This run uses the IHP SG13G2 PDK with a modified .lib file. The gates' delay, capacitance and power values were changed, so the results differ from those of the original IHP SG13G2. The other PDK files (.lef, .gds, wire RC) are unchanged.

===== config.mk =====
export PLATFORM = ihp-sg13g2
export DESIGN_NAME = mem_arbiter
export DESIGN_NICKNAME = d
export VERILOG_FILES = /design/src/rtl/mem_arbiter.sv
export SDC_FILE = /design/constraint.sdc
export NUM_CORES = 1
export LEC_CHECK = 0
export BUFFER_PORTS_ARGS = -buffer_cell sg13g2_buf_1
export CAP_MARGIN = 15
export CELL_PAD_IN_SITES_DETAIL_PLACEMENT = 0
export CELL_PAD_IN_SITES_GLOBAL_PLACEMENT = 1
export CORE_MARGIN = 17
export CORE_UTILIZATION = 16
export CTS_CLUSTER_DIAMETER = 120
export DETAILED_ROUTE_END_ITERATION = 10
export GPL_TIMING_DRIVEN = 0
export LIB_FILES = /design/modified/sg13g2_stdcell_typ_1p20V_25C.lib
export MAX_ROUTING_LAYER = Metal4
export PLACE_DENSITY = 0.88
export RECOVER_POWER = 50
export SYNTH_ARGS = -nofsm -noshare
export SYNTH_HDL_FRONTEND = slang
export SYNTH_SLANG_ARGS = --single-unit

===== constraint.sdc =====
create_clock -name CLK -period 1.2 [get_ports CLK]
set_input_delay 0.18 -clock CLK [delete_from_list [all_inputs] [get_ports CLK]]
set_output_delay 0.18 -clock CLK [all_outputs]
set_load 0.01 [all_outputs]

===== src/rtl/mem_arbiter.sv =====
// Two-requester RAM arbiter: data cache has priority, bounded by a starvation
// counter that forces an instruction grant after STARVE_LIMIT data completions.
module mem_arbiter #(
  parameter int STARVE_LIMIT = 4,
  parameter int WORD_W       = 32
) (
  input  logic              CLK,
  input  logic              nRST,
  input  logic              iREN,
  input  logic [WORD_W-1:0] iaddr,
  input  logic              dREN,
  input  logic              dWEN,
  input  logic [WORD_W-1:0] daddr,
  input  logic [WORD_W-1:0] dstore,
  input  logic [1:0]        ramstate,
  input  logic [WORD_W-1:0] ramload,
  output logic              iwait,
  output logic              dwait,
  output logic [WORD_W-1:0] iload,
  output logic [WORD_W-1:0] dload,
  output logic [WORD_W-1:0] ramaddr,
  output logic [WORD_W-1:0] ramstore,
  output logic              ramREN,
  output logic              ramWEN,
  output logic              ramerr
);

  localparam int            CW        = $clog2(STARVE_LIMIT + 1);
  localparam logic [CW-1:0] LIMIT     = CW'(STARVE_LIMIT);
  localparam logic [1:0]    RS_ACCESS = 2'b10;
  localparam logic [1:0]    RS_ERROR  = 2'b11;

  typedef enum logic [1:0] {IDLE, IGNT, DGNT} state_t;

  state_t        state_q, state_d;
  logic [CW-1:0] starve_cnt_q, starve_cnt_d;
  logic          dreq, starving, i_done, d_done;

  assign dreq     = dREN | dWEN;
  assign starving = iREN && (starve_cnt_q == LIMIT);

  // RAM-side outputs are decoded from the current grant and live requester
  // inputs so a dropped request or a completion is seen in the same cycle.
  always_comb begin
    state_d      = state_q;
    starve_cnt_d = starve_cnt_q;
    ramREN       = 1'b0;
    ramWEN       = 1'b0;
    ramaddr      = '0;
    ramstore     = '0;
    iload        = '0;
    dload        = '0;
    ramerr       = 1'b0;
    iwait        = iREN;
    dwait        = dreq;
    i_done       = 1'b0;
    d_done       = 1'b0;
    case (state_q)
      IDLE: begin
        if (dreq && !starving) state_d = DGNT;
        else if (iREN)         state_d = IGNT;
      end
      IGNT: begin
        ramaddr = iaddr;
        if (!iREN) begin
          state_d = IDLE;
        end else begin
          ramREN = 1'b1;
          if (ramstate == RS_ACCESS) begin
            i_done  = 1'b1;
            iwait   = 1'b0;
            iload   = ramload;
            state_d = IDLE;
          end else if (ramstate == RS_ERROR) begin
            ramerr  = 1'b1;
            state_d = IDLE;
          end
        end
      end
      DGNT: begin
        ramaddr  = daddr;
        ramstore = dstore;
        if (!dreq) begin
          state_d = IDLE;
        end else begin
          ramWEN = dWEN;
          ramREN = dREN & ~dWEN;
          if (ramstate == RS_ACCESS) begin
            d_done  = 1'b1;
            dwait   = 1'b0;
            dload   = ramload;
            state_d = IDLE;
          end else if (ramstate == RS_ERROR) begin
            ramerr  = 1'b1;
            state_d = IDLE;
          end
        end
      end
      default: state_d = IDLE;
    endcase
    if (!iREN || i_done)
      starve_cnt_d = '0;
    else if (d_done && starve_cnt_q != LIMIT)
      starve_cnt_d = starve_cnt_q + CW'(1);
  end

  always_ff @(posedge CLK) begin
    if (!nRST) begin
      state_q      <= IDLE;
      starve_cnt_q <= '0;
    end else begin
      state_q      <= state_d;
      starve_cnt_q <= starve_cnt_d;
    end
  end

endmodule


===== ihp-sg13g2_excerpts/config.mk =====
# From ihp-sg13g2/config.mk (excerpt)
# The design's config.mk overrides what is set with ?=.
export DONT_USE_CELLS += \
sg13g2_lgcp_1 \
sg13g2_sighold \
sg13g2_slgcp_1 \
sg13g2_dfrbp_2
export MIN_ROUTING_LAYER    ?= Metal2
export MAX_ROUTING_LAYER    ?= Metal5

===== ihp-sg13g2_excerpts/tech.lef =====
# From ihp-sg13g2/lef/sg13g2_tech.lef (excerpt)
LAYER Metal1
  TYPE ROUTING ;
  DIRECTION HORIZONTAL ;
  PITCH 0.42 ;
  WIDTH 0.16 ;
END Metal1
LAYER Metal2
  TYPE ROUTING ;
  DIRECTION VERTICAL ;
  PITCH 0.48 ;
  WIDTH 0.20 ;
END Metal2
LAYER Metal3
  TYPE ROUTING ;
  DIRECTION HORIZONTAL ;
  PITCH 0.42 ;
  WIDTH 0.20 ;
END Metal3
LAYER Metal4
  TYPE ROUTING ;
  DIRECTION VERTICAL ;
  PITCH 0.48 ;
  WIDTH 0.20 ;
END Metal4
LAYER Metal5
  TYPE ROUTING ;
  DIRECTION HORIZONTAL ;
  PITCH 0.42 ;
  WIDTH 0.20 ;
END Metal5
# From ihp-sg13g2/lef/sg13g2_stdcell.lef (excerpt)
SITE CoreSite
  CLASS CORE ;
  SIZE 0.48 BY 3.78 ;
END CoreSite

===== ihp-sg13g2_excerpts/setRC.tcl =====
# From ihp-sg13g2/setRC.tcl (excerpt)
# kohm/um and pF/um, for estimates until the routed wires are extracted.
set_layer_rc -layer Metal2 -resistance 2.53519E-03 -capacitance 1.69121E-04
set_layer_rc -layer Metal3 -resistance 1.54329E-03 -capacitance 1.82832E-04
set_layer_rc -layer Metal4 -resistance 6.31424E-04 -capacitance 1.66454E-04
set_layer_rc -layer Metal5 -resistance 6.84051E-04 -capacitance 8.57431E-05
set_wire_rc -signal -resistance 2.07259E-03 -capacitance 1.73072E-04
set_wire_rc -clock -resistance 2.48603E-03 -capacitance 1.44812E-04

===== ihp-sg13g2_excerpts/modified/cells.lib =====
/* modified .lib: these are not the original PDK's values */
/* An excerpt, not the whole library; the values are the modified ones that the flow read. It holds,
   for a selection of cell families, the type with the most instances after synthesis (run 1). Some
   cells of the worst setup path after synthesis (run 1) are included. Some of that path's arcs have
   their delay table, with only the index points near the path's slews and loads. The other tables
   are samples, cut to their first index points. Other cells, attributes and tables are omitted. */
/* /design/modified/sg13g2_stdcell_typ_1p20V_25C.lib (modified) */
library (sg13g2_stdcell_typ_1p20V_25C) {
  delay_model : table_lookup;
  capacitive_load_unit (1,pf);
  leakage_power_unit : "1pW";
  time_unit : "1ns";
  voltage_unit : "1V";
  nom_voltage : 1.2;
  power_lut_template (POWER_7x7ds1) {
    variable_1 : input_transition_time;
    variable_2 : total_output_net_capacitance;
  }
  lu_table_template (TIMING_DELAY_7x7ds1) {
    variable_1 : input_net_transition;
    variable_2 : total_output_net_capacitance;
  }
  power_lut_template (passive_POWER_7x1ds1) {
    variable_1 : input_transition_time;
  }
  cell (sg13g2_a22oi_1) {
    area : 10.8486;
    cell_leakage_power : 180.525;
    pin (Y) {
      direction : "output";
      function : "!((A1*A2)+(B1*B2))";
      max_capacitance : 0.3;
      timing () {
        related_pin : "A1";
        timing_sense : negative_unate;
        timing_type : combinational;
        cell_rise (TIMING_DELAY_7x7ds1) {
          index_1 ("0.0186, 0.0966");
          index_2 ("0.001, 0.0234, 0.039");
          values ( \
            "0.0708386, 0.24307, 0.361221", \
            "0.107457, 0.286701, 0.40534" \
          );
        }
      }
      internal_power () {
        related_pin : "B2";
        rise_power (POWER_7x7ds1) {
          index_1 ("0.0186, 0.0966");
          index_2 ("0.001, 0.0234");
          values ( \
            "0.00259161, 0.00283633", \
            "0.0023264, 0.00260987" \
          );
        }
      }
    }
    pin (A1) {
      direction : "input";
      capacitance : 0.00288636;
      rise_capacitance : 0.00286493;
      fall_capacitance : 0.00290778;
    }
    pin (A2) {
      direction : "input";
      capacitance : 0.00287899;
      rise_capacitance : 0.00292677;
      fall_capacitance : 0.00283123;
    }
    pin (B1) {
      direction : "input";
      capacitance : 0.00282522;
      rise_capacitance : 0.0029528;
      fall_capacitance : 0.00269765;
    }
    pin (B2) {
      direction : "input";
      capacitance : 0.00280431;
      rise_capacitance : 0.00286327;
      fall_capacitance : 0.00274536;
    }
  }
  cell (sg13g2_and2_1) {
    area : 9.072;
    cell_leakage_power : 200.911;
    pin (X) {
      direction : "output";
      function : "(A*B)";
      max_capacitance : 0.3;
      timing () {
        related_pin : "B";
        timing_sense : positive_unate;
        timing_type : combinational;
        cell_rise (TIMING_DELAY_7x7ds1) {
          index_1 ("0.0186, 0.0966");
          index_2 ("0.001, 0.0234");
          values ( \
            "0.0928324, 0.183016", \
            "0.133334, 0.224552" \
          );
        }
      }
      internal_power () {
        related_pin : "B";
        rise_power (POWER_7x7ds1) {
          index_1 ("0.0186, 0.0966, 0.174");
          index_2 ("0.001, 0.0234");
          values ( \
            "0.00929715, 0.00977599", \
            "0.00900383, 0.00943248", \
            "0.00895039, 0.00930771" \
          );
        }
      }
    }
    pin (A) {
      direction : "input";
      capacitance : 0.0019832;
      rise_capacitance : 0.00198461;
      fall_capacitance : 0.00198178;
    }
    pin (B) {
      direction : "input";
      capacitance : 0.00197817;
      rise_capacitance : 0.00201981;
      fall_capacitance : 0.00193654;
    }
  }
  cell (sg13g2_buf_1) {
    area : 7.2576;
    cell_leakage_power : 119.142;
    pin (X) {
      direction : "output";
      function : "A";
      max_capacitance : 0.3;
    }
    pin (A) {
      direction : "input";
      capacitance : 0.00215022;
      rise_capacitance : 0.00217809;
      fall_capacitance : 0.00212235;
    }
  }
  cell (sg13g2_buf_4) {
    area : 14.5152;
    pin (X) {
      direction : "output";
      function : "A";
      max_capacitance : 1.2;
      timing () {
        related_pin : "A";
        timing_sense : positive_unate;
        timing_type : combinational;
        cell_rise (TIMING_DELAY_7x7ds1) {
          index_1 ("0.0186, 0.0966, 0.174");
          index_2 ("0.001, 0.0936");
          values ( \
            "0.0814921, 0.168443", \
            "0.129446, 0.217757", \
            "0.163379, 0.254534" \
          );
        }
      }
    }
    pin (A) {
      direction : "input";
      capacitance : 0.00351704;
      rise_capacitance : 0.00366624;
      fall_capacitance : 0.00336785;
    }
  }
  cell (sg13g2_dfrbpq_1) {
    area : 48.9888;
    cell_leakage_power : 612.619;
    pin (Q) {
      direction : "output";
      function : "IQ";
      max_capacitance : 0.3;
      timing () {
        related_pin : "CLK";
        timing_sense : non_unate;
        timing_type : rising_edge;
        cell_fall (TIMING_DELAY_7x7ds1) {
          index_1 ("0.0186, 0.0966");
          index_2 ("0.001, 0.0234, 0.039");
          values ( \
            "0.129599, 0.175659, 0.204734", \
            "0.161191, 0.207357, 0.236547" \
          );
        }
      }
    }
    pin (CLK) {
      direction : "input";
      capacitance : 0.00216035;
      rise_capacitance : 0.00231609;
      fall_capacitance : 0.00197865;
      internal_power () {
        rise_power (passive_POWER_7x1ds1) {
          index_1 ("0.0186, 0.0966, 0.174");
          values ( \
            "0.0102735, 0.00991427, 0.00993882" \
          );
        }
      }
    }
    pin (D) {
      direction : "input";
      capacitance : 0.0011073;
      rise_capacitance : 0.00109943;
      fall_capacitance : 0.00111518;
    }
    pin (RESET_B) {
      direction : "input";
      capacitance : 0.00396759;
      rise_capacitance : 0.00397534;
      fall_capacitance : 0.00396114;
    }
    ff (IQ,IQN) {
      clear : "RESET_B'";
      clocked_on : "CLK";
      next_state : "D";
    }
  }
  cell (sg13g2_inv_1) {
    area : 5.4432;
    cell_leakage_power : 99.5451;
    pin (Y) {
      direction : "output";
      function : "!(A)";
      max_capacitance : 0.3;
      timing () {
        related_pin : "A";
        timing_sense : negative_unate;
        timing_type : combinational;
        cell_rise (TIMING_DELAY_7x7ds1) {
          index_1 ("0.0186, 0.0966");
          index_2 ("0.001, 0.0234, 0.039");
          values ( \
            "0.0166574, 0.0687665, 0.103791", \
            "0.0322651, 0.103177, 0.139597" \
          );
        }
      }
    }
    pin (A) {
      direction : "input";
      capacitance : 0.00272408;
      rise_capacitance : 0.00277324;
      fall_capacitance : 0.00267492;
    }
  }
  cell (sg13g2_nand2b_1) {
    area : 9.072;
    cell_leakage_power : 101.608;
    pin (Y) {
      direction : "output";
      function : "!(!A_N*B)";
      max_capacitance : 0.3;
      timing () {
        related_pin : "A_N";
        timing_sense : positive_unate;
        timing_type : combinational;
        cell_fall (TIMING_DELAY_7x7ds1) {
          index_1 ("0.0186, 0.0966, 0.174");
          index_2 ("0.001, 0.0234, 0.039");
          values ( \
            "0.0833249, 0.211052, 0.296277", \
            "0.126161, 0.254678, 0.340108", \
            "0.152737, 0.281649, 0.367081" \
          );
        }
      }
    }
    pin (A_N) {
      direction : "input";
      capacitance : 0.00179374;
      rise_capacitance : 0.00181768;
      fall_capacitance : 0.00176981;
    }
    pin (B) {
      direction : "input";
      capacitance : 0.0024203;
      rise_capacitance : 0.00251497;
      fall_capacitance : 0.00232563;
    }
  }
  cell (sg13g2_nor2b_1) {
    area : 9.072;
    cell_leakage_power : 130.258;
    pin (Y) {
      direction : "output";
      function : "!(A+!B_N)";
      max_capacitance : 0.3;
    }
    pin (A) {
      direction : "input";
      capacitance : 0.00318659;
      rise_capacitance : 0.00326714;
      fall_capacitance : 0.00310604;
    }
    pin (B_N) {
      direction : "input";
      capacitance : 0.00246986;
      rise_capacitance : 0.00250278;
      fall_capacitance : 0.00243696;
    }
  }
  cell (sg13g2_nor3_2) {
    area : 16.3296;
    pin (Y) {
      direction : "output";
      function : "!(A+B+C)";
      max_capacitance : 0.6;
      timing () {
        related_pin : "B";
        timing_sense : negative_unate;
        timing_type : combinational;
        cell_rise (TIMING_DELAY_7x7ds1) {
          index_1 ("0.0186, 0.0966, 0.174, 0.3294");
          index_2 ("0.001, 0.0468");
          values ( \
            "0.0491701, 0.20474", \
            "0.0678251, 0.226851", \
            "0.0788918, 0.246753", \
            "0.0925809, 0.284754" \
          );
        }
      }
    }
    pin (A) {
      direction : "input";
      capacitance : 0.00627806;
      rise_capacitance : 0.00620636;
      fall_capacitance : 0.00634976;
    }
    pin (B) {
      direction : "input";
      capacitance : 0.00626946;
      rise_capacitance : 0.00626766;
      fall_capacitance : 0.00627125;
    }
    pin (C) {
      direction : "input";
      capacitance : 0.00607332;
      rise_capacitance : 0.00626003;
      fall_capacitance : 0.00588659;
    }
  }
  cell (sg13g2_o21ai_1) {
    area : 9.072;
    cell_leakage_power : 167.165;
    pin (Y) {
      direction : "output";
      function : "!((A1+A2)*B1)";
      max_capacitance : 0.3;
      timing () {
        related_pin : "A1";
        timing_sense : negative_unate;
        timing_type : combinational;
        cell_rise (TIMING_DELAY_7x7ds1) {
          index_1 ("0.0186, 0.0966, 0.174");
          index_2 ("0.001, 0.0234");
          values ( \
            "0.0761993, 0.254935", \
            "0.108697, 0.291876", \
            "0.129828, 0.323492" \
          );
        }
      }
    }
    pin (A1) {
      direction : "input";
      capacitance : 0.00370871;
      rise_capacitance : 0.0038106;
      fall_capacitance : 0.00360681;
    }
    pin (A2) {
      direction : "input";
      capacitance : 0.00367466;
      rise_capacitance : 0.00388029;
      fall_capacitance : 0.00346903;
    }
    pin (B1) {
      direction : "input";
      capacitance : 0.00353059;
      rise_capacitance : 0.00362958;
      fall_capacitance : 0.0034316;
    }
  }
  cell (sg13g2_or2_1) {
    area : 9.072;
    cell_leakage_power : 128.682;
    pin (X) {
      direction : "output";
      function : "(A+B)";
      max_capacitance : 0.3;
      timing () {
        related_pin : "A";
        timing_sense : positive_unate;
        timing_type : combinational;
        cell_rise (TIMING_DELAY_7x7ds1) {
          index_1 ("0.0186, 0.0966");
          index_2 ("0.001, 0.0234");
          values ( \
            "0.0806044, 0.174948", \
            "0.133748, 0.22884" \
          );
        }
      }
    }
    pin (A) {
      direction : "input";
      capacitance : 0.0025675;
      rise_capacitance : 0.00255767;
      fall_capacitance : 0.00257732;
    }
    pin (B) {
      direction : "input";
      capacitance : 0.002389;
      rise_capacitance : 0.00244292;
      fall_capacitance : 0.00233508;
    }
  }
  cell (sg13g2_tiehi) {
    area : 7.2576;
    cell_leakage_power : 88.8411;
    pin (L_HI) {
      direction : "output";
      function : "1";
    }
  }
  cell (sg13g2_xnor2_1) {
    area : 14.5152;
    cell_leakage_power : 231.773;
    pin (Y) {
      direction : "output";
      function : "!(A^B)";
      max_capacitance : 0.3;
      timing () {
        related_pin : "A";
        timing_sense : non_unate;
        timing_type : combinational;
        cell_rise (TIMING_DELAY_7x7ds1) {
          index_1 ("0.0186, 0.0966");
          index_2 ("0.001, 0.0234");
          values ( \
            "0.042429, 0.145404", \
            "0.0639115, 0.170495" \
          );
        }
      }
    }
    pin (A) {
      direction : "input";
      capacitance : 0.00483474;
      rise_capacitance : 0.00486328;
      fall_capacitance : 0.0048062;
    }
    pin (B) {
      direction : "input";
      capacitance : 0.00437595;
      rise_capacitance : 0.00439426;
      fall_capacitance : 0.00435763;
    }
  }
}

# results with the modified .lib
# After elaboration in Yosys (flattened, before gate mapping)
# Cells that the tools add are included.
[classes]
reduce_logical = 8
eq_ne = 7
n_addsub = 1
n_bitwise = 4
n_mux = 34
[ops]
columns = ["cell", "count"]
rows = [
  ["$mux 32", 6],
  ["$pmux 32 s2", 1],
  ["$mux 1", 18],
  ["$mux 2", 6],
  ["$eq 2x2->1 const B", 3],
  ["$ne 3x3->1 const B", 2],
  ["$pmux 2 s3", 1],
  ["$pmux 1 s2", 2],
  ["$add 3x1->3 const B", 1],
  ["$eq 3x3->1 const B", 1],
  ["$logic_and 1x1->1", 3],
  ["$eq 2x1->1 const B", 1],
  ["$logic_not 1->1", 2],
  ["$logic_not 2->1", 1],
  ["$not 1->1", 2],
  ["$reduce_or 2->1", 1],
  ["$and 1x1->1", 1],
  ["$logic_or 1x1->1", 1],
  ["$or 1x1->1", 1],
]
[totals]
in_bits = 135
wordCells = 56
out_inout_bits = 133
register_bits = 5

# Longest topological paths before layout
# Gate-level depths: netlist (run 1).
[logic_depth]
word_depth = 6
ltp_mapped = 6
depth_no_buf = 4

# Least setup slack after synthesis (run 1)
# OpenSTA, ideal clock, no wires.
[synth_path]
path_kind = "register to output"
startpoint = "reg state_q[0]"
endpoint = "out dload[0]"
path_buffers = 1
arrival_ns = 0.801
path_slack_ns = 0.219
required_time_ns = 1.020
path_stages_with_launch = 5
cell_sequence = "dfrbpq_1 -> nand2b_1 -> nor3_2 -> buf_4 -> and2_1"
[synth_between]
elab_chain_len = 2
[synth_lines]
columns = ["element", "line", "source"]
rows = [
  ["start: declaration", "35", "state_t state_q, state_d;"],
  ["start signal: assignment", "112", "state_q <= state_d;"],
  ["$eq 2x2->1", "58", "case (state_q)"],
  ["$mux 32", "58", ""],
  ["end: declaration", "20", "output logic [WORD_W-1:0] dload,"],
]
# Every way passes these cells.

# Worst setup path after layout (run 1)
[layout_path]
startpoint = "reg state_q[0]"
endpoint = "out dload[12]"
# Same word-level chain as after synthesis.

# Use of the excerpt's cells after synthesis (run 1)
[synth_cell_usage]
columns = ["cell_type", "count", "area_um2"]
rows = [
  ["and2_1", 98, 889.1],
  ["a22oi_1", 32, 347.2],
  ["inv_1", 32, 174.2],
  ["buf_1", 9, 65.3],
  ["nand2b_1", 6, 54.4],
  ["dfrbpq_1", 5, 244.9],
  ["o21ai_1", 5, 45.4],
  ["buf_4", 3, 43.5],
  ["nor2b_1", 3, 27.2],
  ["nor3_2", 1, 16.3],
  ["xnor2_1", 1, 14.5],
  ["or2_1", 1, 9.1],
  ["tiehi", 1, 7.3],
  ["types not in the excerpt (15)", 25, 264.9],
  ["all cells", 222, 2203.3],
]

# Cell delays on the worst setup path before layout (run 1)
# OpenSTA, ideal clock, no wires.
[synth_path_start]
path_kind = "register to output"
launch_clk_at_ns = 0.0000
[synth_path_arcs]
columns = ["cell_type", "pins", "edge_in_out", "input_slew_ns", "fanout", "output_load_pF", "arc_delay_ns"]
rows = [
  ["dfrbpq_1", "CLK -> Q", "rise -> fall", 0.0000, 6, 0.0196, 0.1604],
  ["nand2b_1", "A_N -> Y", "fall -> fall", 0.0571, 4, 0.0166, 0.1938],
  ["nor3_2", "B -> Y", "fall -> rise", 0.1474, 7, 0.0193, 0.1410],
  ["buf_4", "A -> X", "rise -> rise", 0.1272, 10, 0.0202, 0.1614],
  ["and2_1", "B -> X", "rise -> rise", 0.0481, 1, 0.0100, 0.1445],
]
[synth_path_end]
arrival_ns = 0.8012
required_time_ns = 1.0200
path_slack_ns = 0.2188

# results with the modified .lib
==> metrics.cfg, run 1 <==
[outcome]
outcome=finished with violations
violations=setup timing

[worst_hold_path]
whs_path_depth=3
min_to=state_q[0]
hold_path_startpoint=nRST
hold_path.class=primary input to flip-flop

[logic_synthesis]
synth-main-ff-cell=dfrbpq_1
yosysSeqAreaShare_pct=11.12
syn_inst=222
synth.distinct_cells=28
avgSynthCellArea_um2=9.930
syn_area_um2=2204
synth-seq-cells=5
ys_warn_count=1

[setup_path]
worst_setup_path_end_kind=primary output
critPathLaunchType=flip-flop
ff2ff_path_depth=6
arrival_ps=1130
path_cells=nand2b_2, nor3_2, buf_8, buf_16, and2_1, buf_2
cp_slowest_stage_delay_ps=180
required_ps=1020
path_max_fanout=8
r2r_slack_ps=130
r2r_end=starve_cnt_q[0]
worstSetupPathType=flip-flop to primary output
r2r-start=state_q[0]
crit_slowest_cell=nor3_2

[cells_and_area]
areaGrowthSynthToFinish_pct=165.8
layout.nets=678
drive_above_1_share_pct=35.61
instances_no_fill=542
regArea_um2=248.6
multi_input_area_um2=1629
n_antenna_cell=0
fill_cells=856

[clock_tree]
cts_tree=built
max-clock-path-buffers=2
clkSinkCount=5
cts.htree.levels=1
clock_latency_ps=180
cts_buffers=3
cts_root_buffer=buf_4
path_clk_slew_ps=30

[floorplanning]
rows=30
dieHeight_um=151.4
tapCellCount=0
start_util_pct=16.67
fp.dieW_um=151.4
coreArea_um2=13230
ios=268
dieArea_um2=22920

[detailed_routing]
drc_errors=0
num_vias=2557
wl_per_cell_um=26.15
drt_pass1_iterations=4
drtIter0Drc=141
ant_nets=0
via_per_inst=4.718
routed_wl_um=14170

[timing]
drv_fanout=0
whs_ps=196.3
slew_headroom_pct=92.45
fin_skew_ps=2.651
drv_slew=0
timing.fmax_ghz=0.7607
setup_viol=112
layout_setup_ws_ps=-114.5
worstMarginPinSlew_ps=189.2
rsz0062_at_grt=true
fin_crit_ps=1315
period_share_pct=109.5
hold_violations=0

[job]
cap_violations=0

[placement]
port_buffers=267
hpwl_um=11750
place.gp.congestion=0.8015
placed_cells=509

[global_routing]
grt_pass1_wl_um=20350
grt_max_degree=9
antenna_found_initial=0
grt.total_usage_pct=10.81
grt_pass1_vias=2634
overflow=0

[power_and_ir_drop]
p_leak_uw=0.7494
cellPowerDensity_nw_per_um2=216.8
vdd_drop_max_uv=5106

routing by layer:
| metal | up-vias | part of all wire [%] | routed length [um] | global-route usage [%] |
|---|---|---|---|---|
| Metal2 | 1144 | 55 | 7802 | 19.81 |
| Metal1 | 1346 | - | - | - |
| Metal4 | 0 | 2.6 | 366 | 0 |
| Metal3 | 67 | 42 | 6003 | 12.17 |
| Metal5 | - | 0 | 0 | - |
layout make-up:
cell class	instances	share of cell area, %
multi-input combinational	167	27.80
buffer	13	6.347
clock buffer	4	0.8669
tie	5	0.6192
sequential	5	4.241
inverter	32	2.972
timing repair buffer	316	57.15
critical path: cells and delay by family, from the launching register on:
family                 cells  cell delay (ps)
flip-flops                 1              160
AND/OR/NAND/NOR            3              450
buffers and inverters      3              340
power by group:
group | switching [uW] | total [uW] | internal (uW)
sequential | 3.43 | 219 | 216
clock | 38.2 | 190 | 151
combinational | 266 | 861 | 595
cells in the final DEF, fill, tap and decap left out:
master    synthesis  routed
buf_1             9     151
buf_2             4     135
and2_1           98      98
a22oi_1          32      32
inv_1            32      32
buf_8             1      27
buf_16            0      17
o21ai_1           5       5
tiehi             1       5
nand2b_1          6       4
nor2_1            3       3
nor2b_2           2       3
nand2_1           3       3
buf_4             3       3
dfrbpq_1          5       3
nand2b_2          0       2
nor2b_1           3       2
nand3b_1          2       2
dfrbpq_2          0       2
nor3_2            1       1
nand2_2           1       1
nor2_2            1       1
and3_1            1       1
a21oi_2           0       1
a21o_1            1       1
a21oi_1           2       1
or2_1             1       1
nor3_1            1       1
nand4_1           1       1
xor2_1            1       1
nor4_1            1       1
xnor2_1           1       1
synthesized netlist by cell type, types with 2 or more instances:
master,n,area (um^2)
nor2b_2,2,25.40
and2_1,98,889.1
buf_1,9,65.32
a21oi_1,2,18.14
buf_2,4,36.29
inv_1,32,174.2
nand3b_1,2,25.40
nor2b_1,3,27.22
buf_4,3,43.55
nand2_1,3,21.77
nor2_1,3,21.77
a22oi_1,32,347.2
dfrbpq_1,5,244.9
o21ai_1,5,45.36
nand2b_1,6,54.43
kinds of logic after synthesis:
family	synth area share [%]
flip-flops	11.12
AND/OR/NAND/NOR	52.46
buffers and inverters	15.56
XOR/XNOR	1.318
other	0.3294
AO/OA/AOI/OAI	19.21
metrics by stage:
step / utilization (%) / total power (uW) / setup WS (ps) / setup TNS, ps / instance area (um^2)
after floorplan: - / 424.5 / 218.8 / 0 / 2234
after global placement: 31.54 / 700.0 / -72.26 / -2078 / 4171
after detailed placement: 32.41 / 726.8 / -290.7 / -14690 / 4287
after CTS: 41.36 / 1197 / -149.8 / -9659 / 5470
after global routing: 44.31 / 1339 / -214.5 / -16410 / 5861
final: 44.31 / 1271 / -114.5 / -7149 / 5861
registers in the layout (all words and copies together) (netlist names):
| signal | count |
|---|---|
| starve_cnt_q | 3 |
| state_q | 2 |
what timing repair did:
action / 4_1_cts / 5_1_grt
endpoints found under the setup margin: 126 / 131
setup buffers: 31 / 5
gates resized for setup: 203 / 47
hold buffers: 0 / 0
pin swaps: 65 / 32
worst max-delay path by stage:
stage	start	endpoint	slack [ps]	cells past startpoint
6_report	state_q[0]	dload[12]	-110	6
5_1_grt	state_q[0]	dload[7]	-210	6
4_1_cts	state_q[0]	iload[9]	-150	8
3_5_place_dp	state_q[1]	ramstore[27]	-290	7
3_3_place_gp	ramstate[1]	iload[24]	-70	6
2_1_floorplan	state_q[0]	dload[0]	220	4
(Power assumes the default switching activity.)
==> run 2, diff against run 1 <==
--- a/config.mk
+++ b/config.mk
@@ -5,6 +5,7 @@
 export SDC_FILE = /design/constraint.sdc
 export NUM_CORES = 1
 export LEC_CHECK = 0
+export ABC_AREA = 1
 export BUFFER_PORTS_ARGS = -buffer_cell sg13g2_buf_1
 export CAP_MARGIN = 15
 export CELL_PAD_IN_SITES_DETAIL_PLACEMENT = 0
@@ -12,11 +13,12 @@
 export CORE_MARGIN = 17
 export CORE_UTILIZATION = 16
 export CTS_CLUSTER_DIAMETER = 120
+export CTS_CLUSTER_SIZE = 8
 export DETAILED_ROUTE_END_ITERATION = 10
 export GPL_TIMING_DRIVEN = 0
 export LIB_FILES = /design/modified/sg13g2_stdcell_typ_1p20V_25C.lib
 export MAX_ROUTING_LAYER = Metal4
-export PLACE_DENSITY = 0.88
+export PLACE_DENSITY = 0.87
 export RECOVER_POWER = 50
 export SYNTH_ARGS = -nofsm -noshare
 export SYNTH_HDL_FRONTEND = slang
# results with the modified .lib
==> metrics.cfg, run 2 <==
[floorplanning]
start_util_pct=16.55
coreArea_um2=14060
rows=31
ios=268
fp.dieW_um=154.6
dieHeight_um=154.6
tapCellCount=0
dieArea_um2=23910

[cells_and_area]
mostFrequentLayoutCells=187 x buf_1, 101 x buf_2, 74 x inv_1, 63 x nor2_2, 33 x a22oi_1
final_common_cell=buf_1
regArea_um2=248.6
fill_cells=871
largest-register=starve_cnt_q
n_antenna_cell=0
fin_area_um2=6220
largest_reg_flops=3
multi_input_area_um2=1758
drive_above_1_share_pct=38.32
fin_util_pct=44.23
layout.nets=731
areaGrowthSynthToFinish_pct=167.2
reg.largest.list=starve_cnt_q x3, state_q x2

[logic_synthesis]
synth.largest_area_cell=nor2_1
avgSynthCellArea_um2=8.558
synth-main-ff-cell=dfrbpq_1
yosysSeqAreaShare_pct=10.53
synth.distinct_cells=17
synth-xor-area-share_pct=1.872
ys_warn_count=1
synth_comb_area_leader=simple AND/OR/NAND/NOR gates
syn_inst=272
synth-seq-cells=5
synthTopCellsByCount=83 x nor2_1, 76 x inv_1, 38 x nor2b_1
synth-simple-area-share_pct=46.09
synth.area.mux_share_pct=0
syn_area_um2=2328
ys_top_cells_by_area=nor2_1 26%, inv_1 18%, a22oi_1 15%, nor2b_1 15%, dfrbpq_1 11%
yosysMostFrequentCell=nor2_1
synth_compound_gate_area_share_pct=16.17
synth_top_area_share_pct=25.89

[global_routing]
grt_pass1_wl_um=20220
overflow=0
antenna_found_initial=0
grt_pass1_vias=2688
grt.total_usage_pct=10.49
grt_max_degree=9

[clock_tree]
cts_buffers=3
path_clk_slew_ps=30
cts_root_buffer=buf_4
cts.htree.levels=1
clock_latency_ps=180
max-clock-path-buffers=2
clkSinkCount=5
cts_hold_buf=0
cts_tree=built

[timing]
drv_fanout=0
worstMarginPinSlew_ps=175.1
layout_setup_ws_ps=-143.6
rsz0062_at_grt=true
tns_ps=-3851
timing.fmax_ghz=0.7442
hold_violations=0
fin_skew_ps=1.968
slew_headroom_pct=93.02
whs_ps=158.4
fin_crit_ps=1344
setup_viol=72
period_share_pct=112.0
drv_slew=0

[power_and_ir_drop]
clockPowerShare_pct=14.1
vdd_drop_max_uv=2837
switchingPower_uw=392.2
cellPowerDensity_nw_per_um2=217.9
intPower_uw=962.0
p_leak_uw=0.7980
power_frac_seq_pct=16.2
p_comb_share_pct=69.6
swShare_pct=28.95

[placement]
port_buffers=267
dp_slack_ps=-343.2
hpwl_um=12260
placed_area_um2=4411
place.gp.congestion=0.8137

[setup_path]
critPathLaunchType=flip-flop
required_ps=1020
arrival_ps=1160
path_cells=inv_2, nor2_2, buf_8, buf_2, buf_16, buf_16, buf_16, a22oi_1, inv_1, buf_8
worstSetupPathType=flip-flop to primary output
crit_family=buffers and inverters
r2r-start=state_q[1]
cp_slowest_stage_delay_ps=160
path_max_fanout=8
crit_slowest_cell=dfrbpq_2
worst_setup_path_end_kind=primary output
timing.critical_path.from=state_q[1]
path_buf_inv=8
crit_path_frequent_cell=buf_16

[detailed_routing]
wl_metal2_um=7874
via_per_inst=4.776
wl_metal3_um=7102
drc_errors=0
num_vias=2842
drtIter0Drc=163
wl_per_cell_um=26.00
drt_pass1_iterations=4
routed_wl_um=15470
wl_metal4_um=491
ant_nets=0

[worst_hold_path]
hold_path_startpoint=nRST
hold_path.class=primary input to flip-flop

[outcome]
violations=setup timing
outcome=finished with violations

[job]
cap_violations=0

run 2: cell count changes in the layout (fill, tap and decap cells not counted), sizes merged, moves of 5 or more:
| cell | previous run | this run |
|---|---|---|
| inv | 32 | 77 |
| nand2b | 6 | 0 |
| nor2b | 5 | 38 |
| nor3 | 2 | 7 |
| and2 | 98 | 0 |
| nor2 | 4 | 84 |
| o21ai | 5 | 0 |
run 2: per-layer routing:
metal,vias to the layer above,global-route usage [%],part of all wire [%]
Metal2,1285,18.80,51
Metal3,99,12.13,46
Metal4,0,0.05737,3.2
Metal1,1458,-,-
Metal5,-,-,0
run 2: what timing repair did:
action / in CTS / in global routing
endpoints found under the setup margin: 126 / 122
gates resized for setup: 196 / 98
cloned: 0 / 0
setup buffers: 24 / 14
pin swaps: 2 / 9
run 2: final timing paths:
kind / end / slack, ps / cells after the start
max reg2reg: starve_cnt_q[0] / 230 / 9
min: state_q[1] / 160 / 3
min reg2reg: starve_cnt_q[1] / 270 / 2
max: ramaddr[13] / -140 / 10
run 2: layout make-up:
cell class / instances / area share [%]
multi-input cells: 173 / 28.27
inverters: 77 / 7.060
flip-flops and latches: 5 / 3.997
tie cells: 5 / 0.5834
clock buffers: 4 / 0.8168
plain buffers: 13 / 7.205
repair buffers: 318 / 52.07
run 2: worst reg2reg max path, stage by stage (launching register included):
cell      delay, ps
dfrbpq_2        160
inv_2            30
nor2_2           50
buf_8           100
buf_1            80
buf_1            80
nand2_1         130
nor3_1          130
xnor2_1          90
nor2_1           30
run 2: logic make-up (layout without fill, tap and decap cells):
| kind of cell | Yosys count | count (layout) |
|---|---|---|
| simple gates | 135 | 135 |
| buf+inv | 93 | 412 |
| compound gates | 35 | 35 |
| flops | 5 | 5 |
| xor+xnor | 3 | 3 |
| other cells | 1 | 5 |
run 2: per-stage QoR:
stage	std cells	power [uW]
finish	595	1355
global route	595	1423
CTS	586	1156
detailed placement	559	784.3
global placement	543	755.5
floorplan	276	462.2
run 2: power groups by stage:
stage	combinational, uW	clock, uW	sequential [uW]
detailed placement	563	0	221
floorplan	242	0	220
global route	999	204	220
CTS	742	195	220
finish	944	191	220
global placement	535	0	221
